--- src/rtl/laser_sweep_ctrl.sv ---
// Per-revolution laser turret sequencer: filters detector edges, pairs them into beacon slots and
// publishes a ping-pong frame of beacon angles on every index pulse.
module laser_sweep_ctrl #(
    parameter int unsigned MAX_BEACONS = 4,
    parameter int unsigned FILTER_LEN  = 8,
    parameter int unsigned TIMEOUT_CYC = 1000000
) (
    input  logic        clk,
    input  logic        reset,
    input  logic        laser_signal,
    input  logic        laser_sync,
    input  logic [15:0] position,
    input  logic        rd_en,
    input  logic [2:0]  rd_addr,
    output logic        rd_valid,
    output logic [15:0] rd_rise,
    output logic [15:0] rd_fall,
    output logic [3:0]  frame_count,
    output logic        frame_valid,
    output logic [7:0]  frame_seq,
    output logic        overflow,
    output logic        stalled
);

    localparam int unsigned SW    = (MAX_BEACONS > 1) ? $clog2(MAX_BEACONS) : 1;
    localparam int unsigned DEPTH = 1 << SW;
    localparam int unsigned TW    = $clog2(TIMEOUT_CYC + 1);

    typedef enum logic [1:0] {StWaitSync, StLow, StHigh} state_e;

    state_e state_q, state_d;

    logic laser_s1_q, laser_s2_q;
    logic sync_s1_q, sync_s2_q, sync_s3_q;
    logic sync_evt;

    logic       lvl_q;
    logic [7:0] filt_cnt_q;
    logic       mismatch, filt_hit, rise_evt, fall_evt;

    logic [TW-1:0] to_cnt_q;
    logic          timeout_hit;
    logic          stalled_q;

    logic          commit, wr_pair, set_ovf, latch_rise, clear_work;
    logic          wr_room;
    logic          work_sel_q;
    logic [3:0]    work_cnt_q;
    logic          work_ovf_q;
    logic [15:0]   rise_tmp_q;
    logic [15:0]   rise_mem_q [2][DEPTH];
    logic [15:0]   fall_mem_q [2][DEPTH];
    logic [SW-1:0] wr_slot, rd_slot;
    logic          pub_sel;
    logic          rd_hit;

    logic [3:0]  frame_count_q;
    logic        overflow_q;
    logic [7:0]  frame_seq_q;
    logic        frame_valid_q;
    logic        rd_valid_q;
    logic [15:0] rd_rise_q, rd_fall_q;

    // Input synchronizers; sync_s3_q only exists to find the rising edge.
    always_ff @(posedge clk) begin
        if (reset) begin
            laser_s1_q <= 1'b0;
            laser_s2_q <= 1'b0;
            sync_s1_q  <= 1'b0;
            sync_s2_q  <= 1'b0;
            sync_s3_q  <= 1'b0;
        end else begin
            laser_s1_q <= laser_signal;
            laser_s2_q <= laser_s1_q;
            sync_s1_q  <= laser_sync;
            sync_s2_q  <= sync_s1_q;
            sync_s3_q  <= sync_s2_q;
        end
    end

    assign sync_evt = sync_s2_q & ~sync_s3_q;

    assign mismatch = laser_s2_q != lvl_q;
    assign filt_hit = mismatch && (filt_cnt_q == 8'(FILTER_LEN - 1));
    assign rise_evt = filt_hit & ~lvl_q;
    assign fall_evt = filt_hit & lvl_q;

    always_ff @(posedge clk) begin
        if (reset) begin
            lvl_q      <= 1'b0;
            filt_cnt_q <= 8'd0;
        end else if (!mismatch) begin
            filt_cnt_q <= 8'd0;
        end else if (filt_hit) begin
            filt_cnt_q <= 8'd0;
            lvl_q      <= ~lvl_q;
        end else begin
            filt_cnt_q <= filt_cnt_q + 8'd1;
        end
    end

    // A sync in the same cycle as the final count wins over the timeout.
    assign timeout_hit = (state_q != StWaitSync) && !sync_evt &&
                         (to_cnt_q == TW'(TIMEOUT_CYC - 1));

    always_ff @(posedge clk) begin
        if (reset) begin
            to_cnt_q  <= '0;
            stalled_q <= 1'b0;
        end else begin
            if (sync_evt || timeout_hit) begin
                to_cnt_q <= '0;
            end else if (state_q != StWaitSync) begin
                to_cnt_q <= to_cnt_q + TW'(1);
            end
            if (timeout_hit) begin
                stalled_q <= 1'b1;
            end else if (sync_evt) begin
                stalled_q <= 1'b0;
            end
        end
    end

    assign wr_room = work_cnt_q < 4'(MAX_BEACONS);

    always_ff @(posedge clk) begin
        if (reset) begin
            state_q <= StWaitSync;
        end else begin
            state_q <= state_d;
        end
    end

    always_comb begin
        state_d    = state_q;
        commit     = 1'b0;
        wr_pair    = 1'b0;
        set_ovf    = 1'b0;
        latch_rise = 1'b0;
        clear_work = 1'b0;
        unique case (state_q)
            StWaitSync: begin
                if (sync_evt) begin
                    state_d    = StLow;
                    clear_work = 1'b1;
                end
            end
            StLow: begin
                if (rise_evt) begin
                    latch_rise = 1'b1;
                    state_d    = StHigh;
                end
                if (sync_evt) begin
                    commit = 1'b1;
                end
            end
            StHigh: begin
                if (fall_evt) begin
                    state_d = StLow;
                    if (wr_room) begin
                        wr_pair = 1'b1;
                    end else begin
                        set_ovf = 1'b1;
                    end
                end
                // An open beacon at sync is dropped; a closing one was already paired above.
                if (sync_evt) begin
                    commit  = 1'b1;
                    state_d = StLow;
                end
            end
            default: state_d = StWaitSync;
        endcase
        if (timeout_hit) begin
            state_d    = StWaitSync;
            clear_work = 1'b1;
            wr_pair    = 1'b0;
            set_ovf    = 1'b0;
            latch_rise = 1'b0;
        end
    end

    assign wr_slot = work_cnt_q[SW-1:0];
    assign pub_sel = ~work_sel_q;

    always_ff @(posedge clk) begin
        if (reset) begin
            work_sel_q <= 1'b0;
            work_cnt_q <= 4'd0;
            work_ovf_q <= 1'b0;
            rise_tmp_q <= 16'd0;
            for (int b = 0; b < 2; b++) begin
                for (int s = 0; s < int'(DEPTH); s++) begin
                    rise_mem_q[b][s] <= 16'd0;
                    fall_mem_q[b][s] <= 16'd0;
                end
            end
        end else begin
            if (latch_rise) begin
                rise_tmp_q <= position;
            end
            if (wr_pair) begin
                rise_mem_q[work_sel_q][wr_slot] <= rise_tmp_q;
                fall_mem_q[work_sel_q][wr_slot] <= position;
            end
            if (commit) begin
                work_sel_q <= ~work_sel_q;
                work_cnt_q <= 4'd0;
                work_ovf_q <= 1'b0;
            end else if (clear_work) begin
                work_cnt_q <= 4'd0;
                work_ovf_q <= 1'b0;
            end else begin
                if (wr_pair) begin
                    work_cnt_q <= work_cnt_q + 4'd1;
                end
                if (set_ovf) begin
                    work_ovf_q <= 1'b1;
                end
            end
        end
    end

    always_ff @(posedge clk) begin
        if (reset) begin
            frame_count_q <= 4'd0;
            overflow_q    <= 1'b0;
            frame_seq_q   <= 8'd0;
            frame_valid_q <= 1'b0;
        end else begin
            frame_valid_q <= commit;
            if (commit) begin
                frame_count_q <= work_cnt_q + {3'b000, wr_pair};
                overflow_q    <= work_ovf_q | set_ovf;
                frame_seq_q   <= frame_seq_q + 8'd1;
            end
        end
    end

    // Read sees the pre-commit bank and count when it lands on the commit edge.
    assign rd_slot = rd_addr[SW-1:0];
    assign rd_hit  = {1'b0, rd_addr} < frame_count_q;

    always_ff @(posedge clk) begin
        if (reset) begin
            rd_valid_q <= 1'b0;
            rd_rise_q  <= 16'd0;
            rd_fall_q  <= 16'd0;
        end else begin
            rd_valid_q <= rd_en;
            if (rd_en) begin
                rd_rise_q <= rd_hit ? rise_mem_q[pub_sel][rd_slot] : 16'd0;
                rd_fall_q <= rd_hit ? fall_mem_q[pub_sel][rd_slot] : 16'd0;
            end
        end
    end

    assign rd_valid    = rd_valid_q;
    assign rd_rise     = rd_rise_q;
    assign rd_fall     = rd_fall_q;
    assign frame_count = frame_count_q;
    assign frame_valid = frame_valid_q;
    assign frame_seq   = frame_seq_q;
    assign overflow    = overflow_q;
    assign stalled     = stalled_q;

endmodule
--- config.mk ---
export PLATFORM = ihp-sg13g2
export DESIGN_NAME = laser_sweep_ctrl
export DESIGN_NICKNAME = d
export VERILOG_FILES = /design/src/rtl/laser_sweep_ctrl.sv
export SDC_FILE = /design/constraint.sdc
export NUM_CORES = 1
export LEC_CHECK = 0
export CAP_MARGIN = 20
export CELL_PAD_IN_SITES_DETAIL_PLACEMENT = 1
export CELL_PAD_IN_SITES_GLOBAL_PLACEMENT = 1
export CORE_AREA = 22 22 314 317
export DETAILED_ROUTE_END_ITERATION = 10
export DIE_AREA = 0 0 336 339
export DONT_BUFFER_PORTS = 1
export GPL_TIMING_DRIVEN = 0
export HOLD_SLACK_MARGIN = 0.12
export PLACE_DENSITY_LB_ADDON = 0.1
export SLEW_MARGIN = 25
export SYNTH_ARGS = -nofsm -noshare
export SYNTH_HDL_FRONTEND = slang
export SYNTH_SLANG_ARGS = --single-unit
--- constraint.sdc ---
create_clock -name clk -period 1.6 [get_ports clk]
set_input_delay 0.24 -clock clk [delete_from_list [all_inputs] [get_ports clk]]
set_output_delay 0.24 -clock clk [all_outputs]
set_load 0.02 [all_outputs]
; After elaboration in Yosys (flattened, before gate mapping)
; Memories as Yosys holds them, arrays and structs flattened.
; Cells that the tools add are included.
[op_classes]
add_sub_neg = 5
order_cmp = 5
n_eq_ne = 8
muxes = 43
n_bitwise = 10
reduce_logical = 18
[op_table]
columns = cell, count
row1 = two-way mux 64 bit, 5
row2 = OR reduction 64 bit, 2
row3 = two-way mux 16 bit, 7
row4 = binary-select mux 16 bit (select 2 bit), 2
row5 = demux 16 bit (select 2 bit), 1
row6 = two-way mux 1 bit, 23
row7 = adder 20 x 1 -> 20 bit (second input constant), 1
row8 = equality test 20 bit (second input constant), 1
row9 = adder 8 x 1 -> 8 bit (second input constant), 2
row10 = equality test 8 x 3 -> 1 bit (second input constant), 1
row11 = two-way mux 2 bit, 4
row12 = greater-or-equal comparator 3 bit (second input constant), 2
row13 = inverter 2 -> 3 bit, 2
row14 = case mux 2 bit (3 select lines), 1
row15 = OR reduction 2 bit, 3
row16 = OR reduction 3 bit, 2
row17 = adder 4 x 1 -> 4 bit, 1
row18 = adder 4 x 1 -> 4 bit (second input constant), 1
row19 = logical AND 1 bit, 4
row20 = < comparator 3 x 4 -> 1 bit, 1
row21 = < comparator 4 x 3 -> 1 bit (second input constant), 1
row22 = inequality test 2 bit (second input constant), 2
row23 = inverter 1 bit, 4
row24 = nonzero test 2 bit, 2
row25 = other kinds (12), 14
[word_totals]
regBits = 106
ram_bits = 256
inputBits = 24
output_inout_bits = 48
wordCells = 112
mem_count = 2
[memory_table]
columns = name, depth, word_bits, read_ports, rd_ports_with_merged_regs, write_ports, line
row1 = fall_mem_q, 2, 64, 1, 0, 2, 52  ; logic [15:0] fall_mem_q [2][DEPTH];
row2 = rise_mem_q, 2, 64, 1, 0, 2, 51  ; logic [15:0] rise_mem_q [2][DEPTH];

; Longest topological paths before layout
[depth]
word_depth = 11
depth_mapped = 11
ltp_nobuf = 5

; Worst setup path after synthesis
; No wires, ideal clock.
[synth_path]
path_type = flip-flop to flip-flop
startpoint = register filt_cnt_q[0]
endpoint = memory fall_mem_q[0][32] in the netlist's numbering
setup_ps = 118
t_arrival_ps = 1325
setup_slack_ps = 157
path_stages_with_launch = 10
synth_period_minus_slack_ps = 1443
cell_sequence = dfrbpq_1 > and3_2 > buf_8 > nand4_1 > buf_4 > nor4_2 > nand4_1 > buf_8 > buf_16 > mux2_1
[synth_lines]
columns = element, line
row1 = start: declaration, 38  ; logic [7:0] filt_cnt_q;
row2 = start signal: assignment, 98  ; filt_cnt_q <= filt_cnt_q + 8'd1;
row3 = end: declaration, 52

==> qor.json <==
{
  "outcome": {
    "run_status": "complete, but fails checks",
    "failed_checks": "setup timing"
  },
  "floorplan": {
    "die_h_um": 339,
    "num_io_pins": 72,
    "fp.dieW_um": 336,
    "std_cell_rows": 77,
    "dieArea_um2": 113900,
    "initial_utilization_pct": 39.75,
    "core_area_um2": 84940,
    "tapCellCount": 0
  },
  "timing": {
    "worst_pin_slew_ns": 0.4557,
    "fanout_violations": 0,
    "timing.max_slew.rel_slack_pct": 81.82,
    "fin_hold_ws_ns": 0.1936,
    "max_freq_mhz": 615.9,
    "layout_worst_path_cycle_share_pct": 101.5,
    "fin_worst_skew_ns": 0.006639,
    "hold_viol": 0,
    "count_of_final_setup_violators": 82,
    "rsz_0062_raised_after_global_routing": "yes",
    "final-max-slew-violation-count": 0,
    "post-route-worst-setup-slack_ns": -0.02365,
    "layout_min_cycle_time_ns": 1.624
  },
  "detailed_routing": {
    "detail_route.vias_per_cell": 5.729,
    "dr_total_vias": 12220,
    "final_antenna_net_count": 0,
    "wl_metal2_um": 43240,
    "drt_pre_antenna_iters": 4,
    "route.final.wire_length_um": 80370,
    "drt_iter0_markers": 434,
    "detail_route.wl_per_cell_um": 37.68,
    "routed-wl-metal3_um": 35960,
    "post-route-drc-count": 0,
    "metal4_wl_um": 1172
  },
  "placed_design": {
    "detailed_placer_s_ending_hpwl_um": 62280,
    "gp_congestion": 0.4901,
    "io_buffers": 0,
    "place_worst_setup_slack_ns": -0.9654,
    "dpl-instance-area_um2": 37070
  },
  "synthesis": {
    "ys_ff_latch": 362,
    "synthFlopType": "dfrbpq_1",
    "syn_area_per_cell_um2": 21.60,
    "yosys.cell_types.count": 35,
    "post_synth_design_cell_area_um2": 33770,
    "synth.yosys.seq_area_share_pct": 52.52,
    "postSynthCellCount": 1563,
    "synth_warnings": 1
  },
  "clock_tree": {
    "cts-root-buf": "buf_16",
    "number_of_buffers_on_the_longest_clock_path": 3,
    "cts_num_sinks": 362,
    "h-tree-depth": 3,
    "clk_transition_reported_paths_ns": 0.03,
    "latest_clock_arrival_within_the_worst_skew_pair_ns": 0.29,
    "cts_tree": "built",
    "cts_buffer_count": 55
  },
  "global_route": {
    "grt_start_max_net_pins": 9,
    "grt_use_metal2_pct": 22.24,
    "gr-usage-all-layers_pct": 9.243,
    "number_of_global_route_vias_before_repair": 13600,
    "global_route.usage.metal3_pct": 15.28,
    "antenna_found_initial": 0,
    "metal4_usage_pct": 0.09236,
    "grt.overflow.total": 0,
    "wire_length_of_the_first_global_routing_pass_um": 115700,
    "grt_busiest_layer": "Metal2"
  },
  "worst_setup_path": {
    "crit_path_frequent_cell": "buf_16",
    "path_class": "flip-flop to flip-flop",
    "slowest_stage": "or4_1",
    "critPathMaxFanout": 8,
    "cp-start-kind": "flip-flop",
    "crit_required_ns": 1.76,
    "cpPeakStageDelay_ns": 0.22,
    "critPathArrivalTime_ns": 1.78,
    "crit_path_cell_trace": "or4_1 -> nor4_2 -> nand4_1 -> buf_4 -> buf_8 -> buf_16 -> nand4_1 -> buf_8 -> buf_16 -> buf_16 -> mux2_1",
    "worst_setup_path_end_kind": "flip-flop"
  },
  "layout": {
    "syn2layout_area_growth_pct": 25.30,
    "mostFrequentLayoutCell": "tiehi",
    "fill_cells": 5205,
    "multi_input_area_um2": 13460,
    "layout.nets": 2156,
    "postLayoutCoreUtil_pct": 49.81,
    "seqCellArea_um2": 17760,
    "layout_common_cells": "362 x tiehi, 349 x dfrbpq_1, 331 x nor2b_1",
    "final_cell_area_um2": 42310,
    "antenna_cells": 0,
    "layout-drive-gt1-share_pct": 10.92
  },
  "job": {
    "max-cap-violations": 0
  },
  "power": {
    "pwr_density_cell_nw_per_um2": 497.2,
    "worst_ir_drop_vdd_uv": 7814,
    "static-leakage-power_nw": 2798
  },
  "worst_hold_path": {
    "min_path_type": "input pin to flip-flop"
  }
}
-- flip-flops by register name (all words and copies together) (netlist names), 2 cells and up --
| signal | flops |
|---|---|
| frame_seq | 8 |
| state_q | 2 |
| fall_mem_q | 128 |
| filt_cnt_q | 8 |
| frame_count | 4 |
| rd_rise | 16 |
| to_cnt_q | 20 |
| rd_fall | 16 |
| rise_mem_q | 128 |
| work_cnt_q | 4 |
| rise_tmp_q | 16 |
-- critical path: cells and delay by family (launching register included) --
kind          cells  cell delay [ns]
simple gates      4             0.59
flops             1             0.19
buf+inv           6             0.56
mux               1             0.16
-- through the flow --
step | setup TNS [ns] | power [mW] | instances
floorplan | 0 | 12.79 | 1924
global placement | -26.58 | 12.97 | 1924
detailed placement | -193.50 | 13.03 | 2018
CTS | -13.78 | 21.09 | 2121
global route | -16.92 | 21.49 | 2133
finish | -0.8031 | 21.04 | 2133
-- power breakdown --
group          switching [mW]  internal [mW]  total [mW]
Clock                    2.81           5.27        8.08
Sequential            0.00716           12.3        12.3
Combinational           0.434          0.241       0.675
-- cell families after synthesis --
kind of cell | after synthesis | share of synthesized area (%)
xor gates and xnor gates | 38 | 1.633
and+or+nand+nor | 518 | 13.81
muxes | 336 | 21.84
other | 1 | 0.02149
DFF | 362 | 52.52
AOI/OAI and AO/OA | 88 | 2.418
buffers and inverters | 220 | 7.759
-- final cells by class --
class / instances / share of cell area [%]
plain buffers: 194 / 6.115
clock buffers: 58 / 6.218
inverters: 13 / 0.1715
multi-input cells: 980 / 31.81
flip-flops and latches: 362 / 41.97
tie cells: 362 / 6.209
repair buffers: 164 / 7.513
-- cells in the mapped netlist (7+ instances only) --
library cell / count / share of area [%]
dfrbpq_1: 362 / 53
nor2b_1: 332 / 8.9
mux2_1: 272 / 15
buf_1: 143 / 3.1
mux4_1: 64 / 7.2
nand2_1: 53 / 1.1
nor2_1: 53 / 1.1
a21oi_1: 44 / 1.2
o21ai_1: 40 / 1.1
buf_8: 24 / 1.7
xnor2_1: 22 / 0.95
nand4_1: 20 / 0.64
buf_2: 18 / 0.48
xor2_1: 16 / 0.69
buf_16: 15 / 2.0
nand3_1: 15 / 0.40
inv_1: 13 / 0.21
nor3_1: 8 / 0.21
buf_4: 7 / 0.30
-- path summary, 6_finish.rpt --
path	from	end	cells after the start	slack, ns
hold / removal	reset	rd_valid	2	0.19
setup / recovery	to_cnt_q[11]	rise_mem_q[1][41]	11	-0.02
hold reg to reg	laser_s1_q	laser_s2_q	1	0.26
setup reg to reg	to_cnt_q[11]	rise_mem_q[1][41]	11	-0.02
-- per-layer routing --
metal / up-vias / part of all wire (%)
Metal1: 6416 / -
Metal2: 5691 / 54
Metal3: 113 / 45
Metal4: 0 / 1.5
Metal5: - / 0
-- repair_timing --
item | in CTS | in global routing
hold buffers | 3 | 0
gates resized for setup | 173 | 47
hold endpoints to repair | 3 | 0
endpoints found under the setup margin | 352 | 327
setup buffers | 48 | 21
pin swaps | 13 | 15
No activity file was read; power rests on OpenSTA's default activity.
